$ cat src/rtl/snake_game_ctrl_if.sv
// ============================================================================
// Module   : snake_game_ctrl_if
// Purpose  : Key inputs and engine-facing signals of the snake game controller.
// Revision : 1.0  initial release
// ============================================================================
`default_nettype none

interface snake_game_ctrl_if;
  logic [3:0] key_dir;
  logic       key_start;
  logic       key_pause;
  logic       game_over;
  logic [6:0] snake_length;
  logic       engine_reset;
  logic       move_tick;
  logic [1:0] direction;
  logic [1:0] state;
  logic [3:0] speed_level;

  // Controller side
  modport master (
    input  key_dir, key_start, key_pause, game_over, snake_length,
    output engine_reset, move_tick, direction, state, speed_level
  );

  // Board/engine side
  modport slave (
    output key_dir, key_start, key_pause, game_over, snake_length,
    input  engine_reset, move_tick, direction, state, speed_level
  );
endinterface

`default_nettype wire

$ cat src/rtl/snake_game_ctrl.sv
// ============================================================================
// Module   : snake_game_ctrl
// Purpose  : Game-flow FSM, length-scaled move tick and 2-entry turn queue.
//            Optional macro SNAKE_SPEEDUP_EN enables length-based speed-up.
// Revision : 1.0  initial release
// ============================================================================
`default_nettype none

module snake_game_ctrl #(
  parameter int TICK_BASE = 6250000,
  parameter int TICK_STEP = 250000,
  parameter int TICK_MIN  = 2500000,
  parameter int LEN_START = 10,
  parameter int CNT_W     = 23
) (
  input  wire logic          clk,
  input  wire logic          reset_n,
  snake_game_ctrl_if.master  bus
);

  localparam int c_per_w = CNT_W + 1;

  typedef enum logic [1:0] {
    S_IDLE  = 2'b00,
    S_PLAY  = 2'b01,
    S_PAUSE = 2'b10,
    S_OVER  = 2'b11
  } state_t;

  state_t           r_state;
  logic             r_eng_rst;
  logic             r_tick;
  logic [1:0]       r_dir;
  logic [3:0]       r_speed;
  logic [CNT_W-1:0] r_cnt;
  logic [CNT_W-1:0] r_period;
  logic [1:0]       r_q0;
  logic [1:0]       r_q1;
  logic [1:0]       r_qcnt;

  logic [5:0] w_keys;
  logic [5:0] r_sync1, r_sync2, r_sync3, r_edge;

  logic [3:0]       w_dir_edge;
  logic             w_start_edge;
  logic             w_pause_edge;
  logic [1:0]       w_req;
  logic [1:0]       w_tail;
  logic [1:0]       w_ref;
  logic             w_push;
  logic             w_pop;
  logic             w_wrap;
  logic [1:0]       w_qcnt_after_pop;
  logic [CNT_W-1:0] w_period;
  logic [3:0]       w_speed;

  assign w_keys = {bus.key_pause, bus.key_start, bus.key_dir};

  always_ff @(posedge clk or negedge reset_n) begin
    if (!reset_n) begin
      r_sync1 <= '0;
      r_sync2 <= '0;
      r_sync3 <= '0;
      r_edge  <= '0;
    end else begin
      r_sync1 <= w_keys;
      r_sync2 <= r_sync1;
      r_sync3 <= r_sync2;
      r_edge  <= r_sync2 & ~r_sync3;
    end
  end

  assign w_dir_edge   = r_edge[3:0];
  assign w_start_edge = r_edge[4];
  assign w_pause_edge = r_edge[5];

`ifdef SNAKE_SPEEDUP_EN
  logic [4:0]         w_level;
  logic [c_per_w-1:0] w_dec;
  logic [c_per_w-1:0] w_sub;

  always_comb begin
    w_level = 5'((bus.snake_length - 7'(LEN_START)) >> 2);
    if (bus.snake_length <= 7'(LEN_START))
      w_speed = 4'd0;
    else if (w_level > 5'd15)
      w_speed = 4'd15;
    else
      w_speed = w_level[3:0];
  end

  // The extra bit plus the explicit compare keeps the subtraction from wrapping.
  always_comb begin
    w_dec = c_per_w'(TICK_STEP) * c_per_w'(r_speed);
    w_sub = c_per_w'(TICK_BASE) - w_dec;
    if (w_dec >= c_per_w'(TICK_BASE) || w_sub < c_per_w'(TICK_MIN))
      w_period = CNT_W'(TICK_MIN);
    else
      w_period = w_sub[CNT_W-1:0];
  end
`else
  localparam int c_unused_cfg = TICK_STEP + TICK_MIN + LEN_START;
  logic w_unused_len;

  assign w_unused_len = ^bus.snake_length;
  assign w_speed      = 4'd0;
  assign w_period     = CNT_W'(TICK_BASE);
`endif

  always_comb begin
    casez (w_dir_edge)
      4'b???1: w_req = 2'd0;
      4'b??10: w_req = 2'd1;
      4'b?100: w_req = 2'd2;
      default: w_req = 2'd3;
    endcase
    w_tail = (r_qcnt == 2'd2) ? r_q1 : r_q0;
    w_ref  = (r_qcnt != 2'd0) ? w_tail : r_dir;
    w_push = (|w_dir_edge) && (w_req != w_ref) && (w_req != (w_ref ^ 2'b10))
             && (r_qcnt != 2'd2);
    w_wrap = (r_cnt == r_period - CNT_W'(1));
    w_pop  = w_wrap && (r_qcnt != 2'd0);
    w_qcnt_after_pop = r_qcnt - {1'b0, w_pop};
  end

  always_ff @(posedge clk or negedge reset_n) begin
    if (!reset_n) begin
      r_state   <= S_IDLE;
      r_eng_rst <= 1'b1;
      r_tick    <= 1'b0;
      r_dir     <= 2'b01;
      r_speed   <= 4'd0;
      r_cnt     <= '0;
      r_period  <= CNT_W'(TICK_BASE);
      r_q0      <= 2'd0;
      r_q1      <= 2'd0;
      r_qcnt    <= 2'd0;
    end else begin
      r_tick  <= 1'b0;
      r_speed <= w_speed;
      case (r_state)
        S_IDLE: begin
          if (w_start_edge) begin
            r_state   <= S_PLAY;
            r_eng_rst <= 1'b0;
            r_cnt     <= '0;
            r_period  <= w_period;
            r_dir     <= 2'b01;
            r_qcnt    <= 2'd0;
          end
        end
        S_PLAY: begin
          if (bus.game_over) begin
            r_state <= S_OVER;
          end else if (w_pause_edge) begin
            r_state <= S_PAUSE;
          end else begin
            r_tick <= w_wrap;
            if (w_wrap) begin
              r_cnt    <= '0;
              r_period <= w_period;
              if (w_pop)
                r_dir <= r_q0;
            end else begin
              r_cnt <= r_cnt + CNT_W'(1);
            end
            if (w_pop)
              r_q0 <= r_q1;
            // A push landing after a pop that empties the queue becomes the new head.
            if (w_push) begin
              if (w_qcnt_after_pop == 2'd0)
                r_q0 <= w_req;
              else
                r_q1 <= w_req;
            end
            r_qcnt <= w_qcnt_after_pop + {1'b0, w_push};
          end
        end
        S_PAUSE: begin
          if (bus.game_over)
            r_state <= S_OVER;
          else if (w_pause_edge)
            r_state <= S_PLAY;
        end
        default: begin
          if (w_start_edge) begin
            r_state   <= S_IDLE;
            r_eng_rst <= 1'b1;
          end
        end
      endcase
    end
  end

  assign bus.engine_reset = r_eng_rst;
  assign bus.move_tick    = r_tick;
  assign bus.direction    = r_dir;
  assign bus.state        = r_state;
  assign bus.speed_level  = r_speed;

endmodule

`default_nettype wire

$ cat src/flat_wrapper.sv
// flat-port wrapper written by rule: the top's interface ports become plain ports
module snake_game_ctrl_flat 
#(
  parameter int TICK_BASE = 6250000,
  parameter int TICK_STEP = 250000,
  parameter int TICK_MIN  = 2500000,
  parameter int LEN_START = 10,
  parameter int CNT_W     = 23
)
  (clk, reset_n, bus_key_dir, bus_key_start, bus_key_pause, bus_game_over, bus_snake_length, bus_engine_reset, bus_move_tick, bus_direction, bus_state, bus_speed_level);
  snake_game_ctrl_if bus_i ();
  input  wire logic clk;
  input  wire logic reset_n;
  input wire logic [$bits(bus_i.key_dir)-1:0] bus_key_dir;
  input wire logic [$bits(bus_i.key_start)-1:0] bus_key_start;
  input wire logic [$bits(bus_i.key_pause)-1:0] bus_key_pause;
  input wire logic [$bits(bus_i.game_over)-1:0] bus_game_over;
  input wire logic [$bits(bus_i.snake_length)-1:0] bus_snake_length;
  output wire logic [$bits(bus_i.engine_reset)-1:0] bus_engine_reset;
  output wire logic [$bits(bus_i.move_tick)-1:0] bus_move_tick;
  output wire logic [$bits(bus_i.direction)-1:0] bus_direction;
  output wire logic [$bits(bus_i.state)-1:0] bus_state;
  output wire logic [$bits(bus_i.speed_level)-1:0] bus_speed_level;
  assign bus_i.key_dir = bus_key_dir;
  assign bus_i.key_start = bus_key_start;
  assign bus_i.key_pause = bus_key_pause;
  assign bus_i.game_over = bus_game_over;
  assign bus_i.snake_length = bus_snake_length;
  assign bus_engine_reset = bus_i.engine_reset;
  assign bus_move_tick = bus_i.move_tick;
  assign bus_direction = bus_i.direction;
  assign bus_state = bus_i.state;
  assign bus_speed_level = bus_i.speed_level;
  snake_game_ctrl #(.TICK_BASE(TICK_BASE), .TICK_STEP(TICK_STEP), .TICK_MIN(TICK_MIN), .LEN_START(LEN_START), .CNT_W(CNT_W)) u_core (.clk(clk), .reset_n(reset_n), .bus(bus_i));
endmodule
$ cat config.mk
export PLATFORM = ihp-sg13g2
export DESIGN_NAME = snake_game_ctrl_flat
export DESIGN_NICKNAME = d
export VERILOG_FILES = /design/src/rtl/snake_game_ctrl_if.sv /design/src/rtl/snake_game_ctrl.sv /design/src/flat_wrapper.sv
export SDC_FILE = /design/constraint.sdc
export NUM_CORES = 1
export LEC_CHECK = 0
export ABC_AREA = 1
export BUFFER_PORTS_ARGS = -buffer_cell sg13g2_buf_2
export CORE_ASPECT_RATIO = 0.8
export CORE_MARGIN = 24
export CORE_UTILIZATION = 53
export DETAILED_ROUTE_END_ITERATION = 8
export GPL_TIMING_DRIVEN = 0
export PLACE_DENSITY = 0.75
export RECOVER_POWER = 25
export SETUP_SLACK_MARGIN = 0.15
export SYNTH_ARGS = -nofsm -noshare
export SYNTH_HDL_FRONTEND = slang
export SYNTH_SLANG_ARGS = --single-unit
export TNS_END_PERCENT = 1
$ cat constraint.sdc
create_clock -name clk -period 2 [get_ports clk]
set_input_delay 0.2 -clock clk [delete_from_list [all_inputs] [get_ports clk]]
set_output_delay 0.2 -clock clk [all_outputs]
set_load 0.005 [all_outputs]
==> results by group, run 1 <==
STA
  • Worst Tran Pin Value: about 250 ps
  • Max frequency: ~640 MHz
  • Final hold vios: 0
  • Slew headroom: 0.8994
  • Setup Skew: about 3.7 ps
  • Tmin final: 1553 ps
  • Final setup TNS: 0 ps
  • Final setup violation count: 0
  • Pins over their fanout limit: 1
  • Period utilization: 0.7766
  • Unrepaired setup endpoints after global routing: false
  • Max-slew violation count: 0

Clock tree
  • Clock sinks: approximately 60
  • H-Tree Depth: 4
  • CTS Root Cell: buf_4
  • Reg clk slew, reported paths: about 30 ps
  • CTS Buf Count: 17
  • Worst skew pair latency: ~330 ps
  • CTS tree: done
  • Post-CTS Repair Setup Buffers: 0
  • Worst-case clock buffer depth: 2

GRT
  • GRT Util Overall: 0.05313
  • Largest net degree at the start of global routing: 17
  • Remaining global-route overflow: 0
  • Initial antenna violation count: 0
  • First-pass GRT wire length: around 12 mm
  • Vias in the first global route: ~2200

Synth
  • Ys Warns: 1
  • Most frequent cells after synthesis: 67 x nand2_1, 59 x dfrbpq_1, 46 x nor2_1
  • Count leader, synth: nand2_1
  • Synth unique cells: 25
  • Synth Cell Area: ~4900 um2
  • Yosys top cell by area: dfrbpq_1
  • Share of the synthesized area in the top cell type: 0.5852
  • Area contributors post-synth: dfrbpq_1 59%, nand2_1 9.8%, nor2_1 6.8%
  • Syn Inst Count: ~310
  • Top FF cell, synth: dfrbpq_1
  • Register area share after synthesis: 0.5852
  • Avg Synthesized Cell Area: approximately 16 um2
  • Seq cells post-synth: 59

Floorplanning
  • Die width: 155.9 um
  • Tapcells: 0
  • Die area: ~21000 um2
  • Site row count: 22
  • Initial core utilization: 0.5524
  • Placeable Area: approximately 9000 um2
  • Ports: 26
  • Die Y: approximately 130 um

Setup path
  • CP startpoint: u_core.bus.state[0]
  • Crit path required time: about 2200 ps
  • Worst r2r path cells: 11
  • Crit Path Max Fanout: 8
  • Reg2reg start: u_core.bus.state[0]
  • Crit end category: flop
  • Reg2Reg Setup Slack: ~450 ps
  • CP Class: flop to flop
  • Startpoint types: flop
  • Worst setup endpoint: u_core.r_cnt[15]
  • WP data arrival: between 1500 and 2000 ps
  • Critical R2R Capture: u_core.r_cnt[15]

Power
  • Max VDD drop: about 14 mV
  • P_int: ~2600 uW
  • Psw: 690.0 uW
  • Leakage: 0.2355 uW
  • Pwr dens: roughly 580 nW/um2
  • Sw frac: 0.2106
  • Clk pwr share: 0.285
  • Comb power frac: 0.143
  • Sequential cell fraction of total power: 0.572

Route
  • Via count: between 2000 and 2500
  • Post-DRT Antenna Nets: 0
  • DR iter-0 viols: 128
  • Post-DR wirelength/cell: 19.88 um
  • DRT Pass-1 Iters: 4
  • Total Wirelength: approximately 7.4 mm
  • DRC errors left: 0
  • Via density: approximately 5.6

Min path
  • Hold Path Class: input port to flop
  • Hold-critical path depth: 3

Place
  • Global placement routability congestion: 0.4886
  • Placed instance count: between 300 and 400
  • PortBufs: 14
  • Detail Placement HPWL: around 5.5 mm

Layout
  • Post-layout net count: approximately 380
  • Non-Filler Instances: 370
  • P&R area growth vs syn: 15.21%
  • N_diodes: 0
  • Share of cells above drive strength 1: 0.1378

Status
  • Failing checks: max-fanout violations
  • Outcome: finished with violations

Run
  • MaxCap Viol Count: 0
## stage by stage
step	worst slack, ps	util	cell area [um2]	power [uW]	hold WS [ps]
floorplan	815.9	-	4961	2196	183.6
global placement	639.0	0.5690	5088	2324	184.1
global route	303.7	0.6364	5690	3437	115.1
finish	446.9	0.6364	5690	3277	125.2
detailed placement	455.5	0.5787	5175	2349	184.2
CTS	439.5	0.6366	5692	3300	108.1
## layout make-up
cell class | count | area, um2
plain buffers | 6 | 58.06
clock buffers | 17 | 391.9
clock inverters | 5 | 27.22
fillers | 454 | 3251
inverters | 42 | 234.1
multi-input cells | 205 | 1749
flip-flops and latches | 59 | 2890
tie cells | 4 | 29.03
repair buffers | 32 | 310.3
## sequential cells by signal, indices dropped and copies added, names as in the netlist
signal                   cells
u_core.r_cnt                23
u_core.r_edge                6
u_core.r_sync1               6
u_core.r_sync2               6
u_core.r_sync3               6
u_core.bus.direction         2
u_core.bus.state             2
u_core.r_q0                  2
u_core.r_q1                  2
u_core.r_qcnt                2
u_core.bus.engine_reset      1
u_core.bus.move_tick         1
## critical path, stage by stage (launching register included)
cell and delay [ps]:
dfrbpq_1 250, inv_2 60, nor2_2 120, nand3b_1 110
buf_4 120, nand2_2 100, inv_2 80, buf_4 90
buf_1 150, nor3_1 170, nor2_1 60, nor3_1 110
## layer usage
layer	vias up	wire length (um)	track usage
Metal1	1139	-	-
Metal2	900	3902	0.1291
Metal3	32	3322	0.08802
Metal4	0	129	0
Metal5	-	0	0
## cell usage in the layout, fill, tap and decap left out
cell and count:
nor2_2 4, nor3_1 15, a21oi_2 2, a21o_1 1, dlygate4sd3_1 6, nor2b_1 8
dfrbpq_1 59, buf_2 13, buf_1 17, and2_1 1, nand2b_1 4, nor4_2 1
nand2_1 67, inv_2 3, nand4_1 1, nand2_2 4, nand3_1 17, nor3_2 5
xnor2_1 2, tielo 4, inv_1 44, nand3b_1 1, a21oi_1 11, buf_8 16
o21ai_1 14, or2_1 1, buf_4 3, nor2_1 46
## worst min path at each step
stage | to | slack [ps] | start
floorplan | u_core.r_sync2[0] | 180 | u_core.r_sync1[0]
finish | u_core.bus.state[1] | 130 | bus_game_over
global placement | u_core.r_sync2[3] | 180 | u_core.r_sync1[3]
global route | u_core.bus.state[1] | 120 | bus_game_over
CTS | u_core.bus.state[1] | 110 | bus_game_over
detailed placement | u_core.r_sync2[3] | 180 | u_core.r_sync1[3]
## what timing repair did
item,CTS,global route
hold endpoints to repair,6,0
resized for setup,0,0
hold buffers,6,0
## power by group through the flow
stage	combinational [uW]	sequential, uW	clock [uW]
after global routing	539	1890	1010
after floorplan	323	1870	0
final	467	1880	934
after detailed placement	457	1890	0
after global placement	438	1890	0
after CTS	469	1880	954
## cell families (layout without fill, tap and decap cells)
| logic type | after synthesis | count (layout) | share of synthesized area |
|---|---|---|---|
| flip-flops | 59 | 59 | 0.5852 |
| buffers and inverters | 48 | 102 | 0.05915 |
| AND/OR/NAND/NOR | 175 | 175 | 0.2939 |
| XOR/XNOR | 2 | 2 | 0.005878 |
| AO/OA/AOI/OAI | 28 | 28 | 0.05437 |
| other | 1 | 4 | 0.001470 |
Power figures use the tool's default switching activity.
==> run 2, diff against run 1 <==
Settings changed: CORE_UTILIZATION 53 to 52, PLACE_DENSITY 0.75 to 0.77.
Clock period 2 ns to 1.4 ns, I/O delays scaled along.
==> run 2 against run 1 <==
The run still ends with max-fanout violations unresolved; via count up 5.4%; sequential share of layout area down 2.0 points; first-iteration DRC count down 3.1%; critical path depth down 1; register-to-register slack worse by 310 ps; cell area up 4.6%; routed wire length up 5.6%; combinational power up 60%; final cell count up 6.2%; maximum frequency up 23%; clock skew down 0.76 ps; clock-buffer cell count unchanged; largest power group unchanged.
==> results by group, run 2 (synthesis results as in run 1) <==
Floorplanning
  • Die width: 157.0 um (+0.66%)
  • Tapcells: 0 (unchanged)
  • Site row count: 22 (unchanged)
  • Die area: 21220 um2 (+1.3%)
  • Initial core utilization: 0.5451 (-0.007300)
  • Die Y: 135.2 um (+0.61%)
  • Ports: 26 (unchanged)
  • Placeable Area: 9061 um2 (+1.3%)

Clock tree
  • Clock sinks: 59 (unchanged)
  • CTS tree: done
  • Reg clk slew, reported paths: 30 ps (about the same)
  • CTS Root Cell: buf_4
  • Worst-case clock buffer depth: 2 (unchanged)
  • CTS Buf Count: 17 (unchanged)
  • H-Tree Depth: 4 (unchanged)
  • Worst skew pair latency: 330 ps (about the same)

Layout
  • Commonest non-fill, non-tap cell in the layout: nand2_1
  • P&R area growth vs syn: 20.46%
  • Post-route cell area: 5949 um2 (+4.6%)
  • Post-layout net count: 406 (+6.0%)
  • Share of cells above drive strength 1: 0.1959 (+0.05809)
  • Most flop-heavy register: u_core.r_cnt
  • Filler cells: 433 (-4.6%)
  • Core Util, Final: 0.6566 (+0.02022)
  • Storage cell area: 2903 um2 (+0.44%)
  • Largest register FFs: 23 (unchanged)
  • N_diodes: 0 (unchanged)
  • Commonest non-fill, non-tap cells in the layout: 65 x nand2_1, 52 x dfrbpq_1, 41 x inv_1
  • Multi-input logic area: 1794 um2 (+2.6%)

Route
  • DR iter-0 viols: 124 (-3.1%)
  • Total Wirelength: 7.769 mm (+5.6%)
  • DRC errors left: 0 (unchanged)
  • Post-DR wirelength/cell: 19.77 um (-0.55%)
  • Via density: 5.555 (-0.76%)
  • Via count: 2183 (+5.4%)
  • DRT Pass-1 Iters: 4 (unchanged)
  • Post-DRT Antenna Nets: 0 (unchanged)

Place
  • Dpl ws: -118.2 ps (-573.6 ps)
  • Area after DPL: 5167 um2 (-0.14%)
  • PortBufs: 14 (unchanged)
  • Detail Placement HPWL: 5.473 mm (-0.81%)
  • Global placement routability congestion: 0.4469 (-8.5%)

Power
  • Max VDD drop: 9.979 mV (-31%)
  • Leakage: 0.2327 uW (-1.2%)
  • Total power: 4780 uW (+46%)
  • Pwr dens: 803.5 nW/um2 (+40%)

STA
  • Pins over their fanout limit: 1 (unchanged)
  • Tmin final: 1265 ps (-288.2 ps)
  • Worst setup margin: 135.0 ps (-311.8 ps)
  • Worst Tran Pin Value: 242.2 ps (-10.10 ps)
  • Setup Skew: 2.929 ps (-0.7582 ps)
  • Max frequency: 790.5 MHz (+23%)
  • Final setup violation count: 0 (unchanged)
  • Hold_ws: 68.38 ps (-56.81 ps)
  • Max-slew violation count: 0 (unchanged)
  • Period utilization: 0.9036 (+0.1270)
  • Final hold vios: 0 (unchanged)
  • Slew headroom: 0.9034 (+0.004029)
  • Unrepaired setup endpoints after global routing: true

Setup path
  • Cell chain of the critical path: nand2_2 > nor2_2 > nand2_1 > nor2_2 > nand2_2 > or2_2 > buf_1 > a21oi_1 > nand2_1 > nand2_1
  • WP data arrival: 1480 ps (-260 ps)
  • CP peak stage delay: 200 ps (-50 ps)
  • Top Family by Delay on Critical Path: simple AND/OR/NAND/NOR gates
  • Crit path required time: 1610 ps (-570 ps)
  • Startpoint types: flop
  • Slowest CP cell: dfrbpq_1
  • CP Class: flop to flop
  • Worst Path Buf+Inv: 1 (-4)
  • Crit Path Max Fanout: 5 (-3)
  • Crit end category: flop
  • CP dominant cell by count: nand2_1

Status
  • Failing checks: max-fanout violations
  • Outcome: finished with violations

Run
  • MaxCap Viol Count: 0 (unchanged)

GRT
  • Remaining global-route overflow: 0 (unchanged)
  • GRT Util Overall: 0.05380 (+0.0006630)
  • Largest net degree at the start of global routing: 17 (unchanged)
  • Vias in the first global route: 2197 (+0.091%)
  • First-pass GRT wire length: 12.56 mm (+0.70%)
  • Initial antenna violation count: 0 (unchanged)

Min path
  • Hold Path Class: input port to flop
==> run 2: cell types whose count changed in the layout (fill, tap and decap cells not counted), moves of 6 or more <==
cell,before,now
nor2_1,46,40
buf_1,17,35
dfrbpq_2,0,7
nor2_2,4,10
dfrbpq_1,59,52
==> run 2: final timing paths <==
check / slack, ps / from / to / cells after the start
setup / recovery: 140 / u_core.r_cnt[0] / u_core.r_q0[1] / 10
hold / removal: 70 / bus_game_over / u_core.bus.state[1] / 3
setup reg to reg: 140 / u_core.r_cnt[0] / u_core.r_q0[1] / 10
hold reg to reg: 190 / u_core.r_sync1[3] / u_core.r_sync2[3] / 0
max in group asynchronous: 610 / reset_n / u_core.r_sync1[3] / 4
min in group asynchronous: 190 / reset_n / u_core.r_cnt[4] / 2
==> run 2: area by class of cell <==
class | instances | area share
Sequential cell | 59 | 0.4880
Multi-Input combinational cell | 205 | 0.3016
Timing Repair Buffer | 55 | 0.08509
Clock buffer | 17 | 0.06587
Inverter | 42 | 0.04026
Buffer | 6 | 0.009759
Tie cell | 4 | 0.004880
Clock inverter | 5 | 0.004575
==> run 2: worst register-to-register path, stage by stage (launching register included) <==
cell and delay (ps):
dfrbpq_1 200, nand2_2 80, nor2_2 120, nand2_1 100
nor2_2 70, nand2_2 100, or2_2 180, buf_1 80
a21oi_1 100, nand2_1 70, nand2_1 40
==> run 2: layer usage <==
metal	wire, um	global-route usage
Metal5	0	0
Metal4	183	0
Metal3	3475	0.08844
Metal2	4110	0.1317
==> run 2: what timing repair did <==
| action | 4_1_cts | 5_1_grt |
|---|---|---|
| pin swaps | 4 | 12 |
| hold buffers | 6 | 0 |
| gates resized for setup | 12 | 16 |
| setup endpoints to repair | 26 | 27 |
| setup buffers | 7 | 17 |
| endpoints found under the hold margin | 6 | 0 |
==> run 2: report_power, final <==
| group | switching, uW | internal (uW) |
|---|---|---|
| clock network | 470 | 869 |
| logic | 448 | 298 |
| registers | 113 | 2580 |
==> run 2: metrics by stage <==
step	TNS, ps	std cells
3_3_place_gp	0	330
3_5_place_dp	-597.3	341
5_1_grt	0	393
2_1_floorplan	0	316
4_1_cts	0	376
6_report	0	393
==> run 3, diff against run 2 <==
Clock period 1.4 ns to 1.1 ns, I/O delays scaled along.
==> run 3 against run 2 <==
Critical path type unchanged; the flow finishes with violations (max-fanout violations, negative setup slack); core utilization up 2.6 points; combinational power is 45% higher; critical path depth unchanged; die area unchanged; largest cell class unchanged.
==> results by group, run 3 (synthesis results as in run 1) <==
Status
  • Outcome: finished with violations
  • Failing checks: max-fanout violations, negative setup slack

GRT
  • Vias in the first global route: 2247 (+2.3%)
  • First-pass GRT wire length: 13.22 mm (+5.2%)
  • GRT Util Overall: 0.05641 (+0.002616)
  • Initial antenna violation count: 0 (unchanged)
  • Remaining global-route overflow: 0 (unchanged)
  • Largest net degree at the start of global routing: 17 (unchanged)

Setup path
  • Crit end category: flop
  • Crit path required time: 1290 ps (-320 ps)
  • CP Class: flop to flop
  • Slowest CP cell: dfrbpq_1
  • Worst Path Buf+Inv: 4 (+3)
  • Startpoint types: flop
  • WP data arrival: 1420 ps (-60 ps)
  • Crit Path Max Fanout: 8 (+3)
  • CP dominant cell by count: nand2_2
  • Top Family by Delay on Critical Path: simple AND/OR/NAND/NOR gates
  • Cell chain of the critical path: inv_1 > nor3_2 > buf_8 > inv_2 > nand2_2 > nand2_2 > nor4_2 > buf_2 > nor2_1 > nor3_1
  • CP peak stage delay: 170 ps (-30 ps)
  • Reg2Reg Setup Slack: -130 ps (-260 ps)

Power
  • Max VDD drop: 10.11 mV (+1.3%)
  • Pwr dens: 1033 nW/um2 (+29%)
  • Sw frac: 0.2268 (+0.01130)
  • Clk pwr share: 0.294 (+0.014)
  • Comb power frac: 0.168 (+0.012)
  • Psw: 1450 uW (+41%)
  • Leakage: 0.2195 uW (-5.7%)
  • P_int: 4943 uW (+32%)
  • Sequential cell fraction of total power: 0.538 (-0.026)
  • Total power: 6393 uW (+34%)

Layout
  • Share of cells above drive strength 1: 0.2776 (+0.08171)
  • Non-Filler Instances: 407 (+3.6%)
  • Commonest non-fill, non-tap cell in the layout: nand2_1
  • Multi-input logic area: 1878 um2 (+4.7%)
  • Largest register FFs: 23 (unchanged)
  • Storage cell area: 2918 um2 (+0.50%)
  • Post-layout net count: 410 (+0.99%)
  • Commonest non-fill, non-tap cells in the layout: 56 x nand2_1, 45 x buf_1, 44 x dfrbpq_1
  • Filler cells: 433 (unchanged)
  • P&R area growth vs syn: 25.28%
  • N_diodes: 0 (unchanged)
  • Most flop-heavy register: u_core.r_cnt

Route
  • Total Wirelength: 8.524 mm (+9.7%)
  • Post-DRT Antenna Nets: 0 (unchanged)
  • Post-DR wirelength/cell: 20.94 um (+5.9%)
  • DRT Pass-1 Iters: 4 (unchanged)
  • Metal4 Wirelength: 141 um (-23%)
  • Metal3 Wirelength: 3.507 mm (+0.92%)
  • Via count: 2270 (+4.0%)
  • DR iter-0 viols: 177 (+43%)
  • DRC errors left: 0 (unchanged)
  • Via density: 5.577 (+0.41%)
  • Wl on Metal2: 4.874 mm (+19%)

Min path
  • Hold Path Class: input port to flop

Floorplanning
  • Ports: 26 (unchanged)
  • Initial core utilization: 0.5451 (unchanged)
  • Die width: 157.0 um (unchanged)
  • Site row count: 22 (unchanged)
  • Placeable Area: 9061 um2 (unchanged)
  • Tapcells: 0 (unchanged)
  • Die area: 21220 um2 (unchanged)
  • Die Y: 135.2 um (unchanged)

STA
  • Slew headroom: 0.9065 (+0.003116)
  • Max frequency: 814.7 MHz (+3.1%)
  • Max-slew violation count: 0 (unchanged)
  • Final setup violation count: 22 (+22)
  • Worst setup margin: -127.4 ps (-262.4 ps)
  • Tmin final: 1227 ps (-37.56 ps)
  • Pins over their fanout limit: 1 (unchanged)
  • Setup Skew: 6.344 ps (+3.415 ps)
  • Final hold vios: 0 (unchanged)
  • Unrepaired setup endpoints after global routing: true
  • Period utilization: 1.116 (+0.2123)
  • Worst Tran Pin Value: 234.4 ps (-7.813 ps)

Clock tree
  • CTS tree: done
  • Reg clk slew, reported paths: 30 ps (about the same)
  • Clock sinks: 59 (unchanged)
  • Worst skew pair latency: 330 ps (about the same)
  • CTS Buf Count: 17 (unchanged)
  • CTS Root Cell: buf_4
  • H-Tree Depth: 4 (unchanged)
  • Worst-case clock buffer depth: 2 (unchanged)

Place
  • Placed instance count: 341 (unchanged)
  • Global placement routability congestion: 0.4469 (unchanged)
  • Dpl ws: -376.3 ps (-258.1 ps)
  • Detail Placement HPWL: 5.541 mm (+1.2%)
  • PortBufs: 14 (unchanged)

Run
  • MaxCap Viol Count: 0 (unchanged)
[run 3: worst paths after layout]
check,to,start,cells past startpoint
worst max register to register,u_core.r_cnt[7],u_core.r_edge[4],10
worst min-delay path,u_core.bus.state[1],bus_game_over,3
max in group asynchronous,u_core.r_sync3[5],reset_n,5
worst max-delay path,u_core.r_cnt[7],u_core.r_edge[4],10
min in group asynchronous,u_core.r_cnt[4],reset_n,2
worst min register to register,u_core.r_sync2[2],u_core.r_sync1[2],0
[run 3: power by group through the flow]
stage / registers, uW / logic (uW) / clock network [uW]
5_1_grt: 3460 / 1190 / 2000
3_5_place_dp: 3440 / 842 / 0
2_1_floorplan: 3410 / 588 / 0
4_1_cts: 3420 / 998 / 1890
3_3_place_gp: 3430 / 797 / 0
6_report: 3440 / 1080 / 1880
[run 3: metrics by stage]
step           setup TNS [ps]  utilization  instance area (um2)  hold slack [ps]
6_report                -1585       0.6828                 6187            39.31
5_1_grt                 -3931       0.6828                 6187            30.52
4_1_cts                -917.9       0.6640                 6017            32.10
3_5_place_dp            -7338       0.5705                 5169            184.2
3_3_place_gp            -4767       0.5617                 5089            184.4
2_1_floorplan          -237.6            -                 4962            142.2
[run 3: layout make-up]
| type | instances | share of cell area |
|---|---|---|
| multi-input cells | 205 | 0.3035 |
| clock buffers | 27 | 0.07507 |
| flip-flops and latches | 59 | 0.4716 |
| inverters | 42 | 0.04047 |
| clock inverters | 5 | 0.004399 |
| repair buffers | 59 | 0.09091 |
| tie cells | 4 | 0.004692 |
| plain buffers | 6 | 0.009384 |
[run 3: repair_timing]
| action | CTS | global route |
|---|---|---|
| hold buffers | 6 | 0 |
| resized for setup | 38 | 25 |
| cloned | 0 | 0 |
| endpoints found under the setup margin | 31 | 33 |
| setup buffers | 16 | 12 |
| endpoints found under the hold margin | 6 | 0 |
| pin swaps | 16 | 15 |
[run 3: metal layers]
layer   share of wire  track usage
Metal2           0.57       0.1472
Metal3           0.41      0.08576
Metal4          0.017            0
Metal5              0            0
[run 3: tightest hold or removal path, cell delays in order]
cell and delay (ps):
buf_2 70, o21ai_1 90, a21oi_1 70
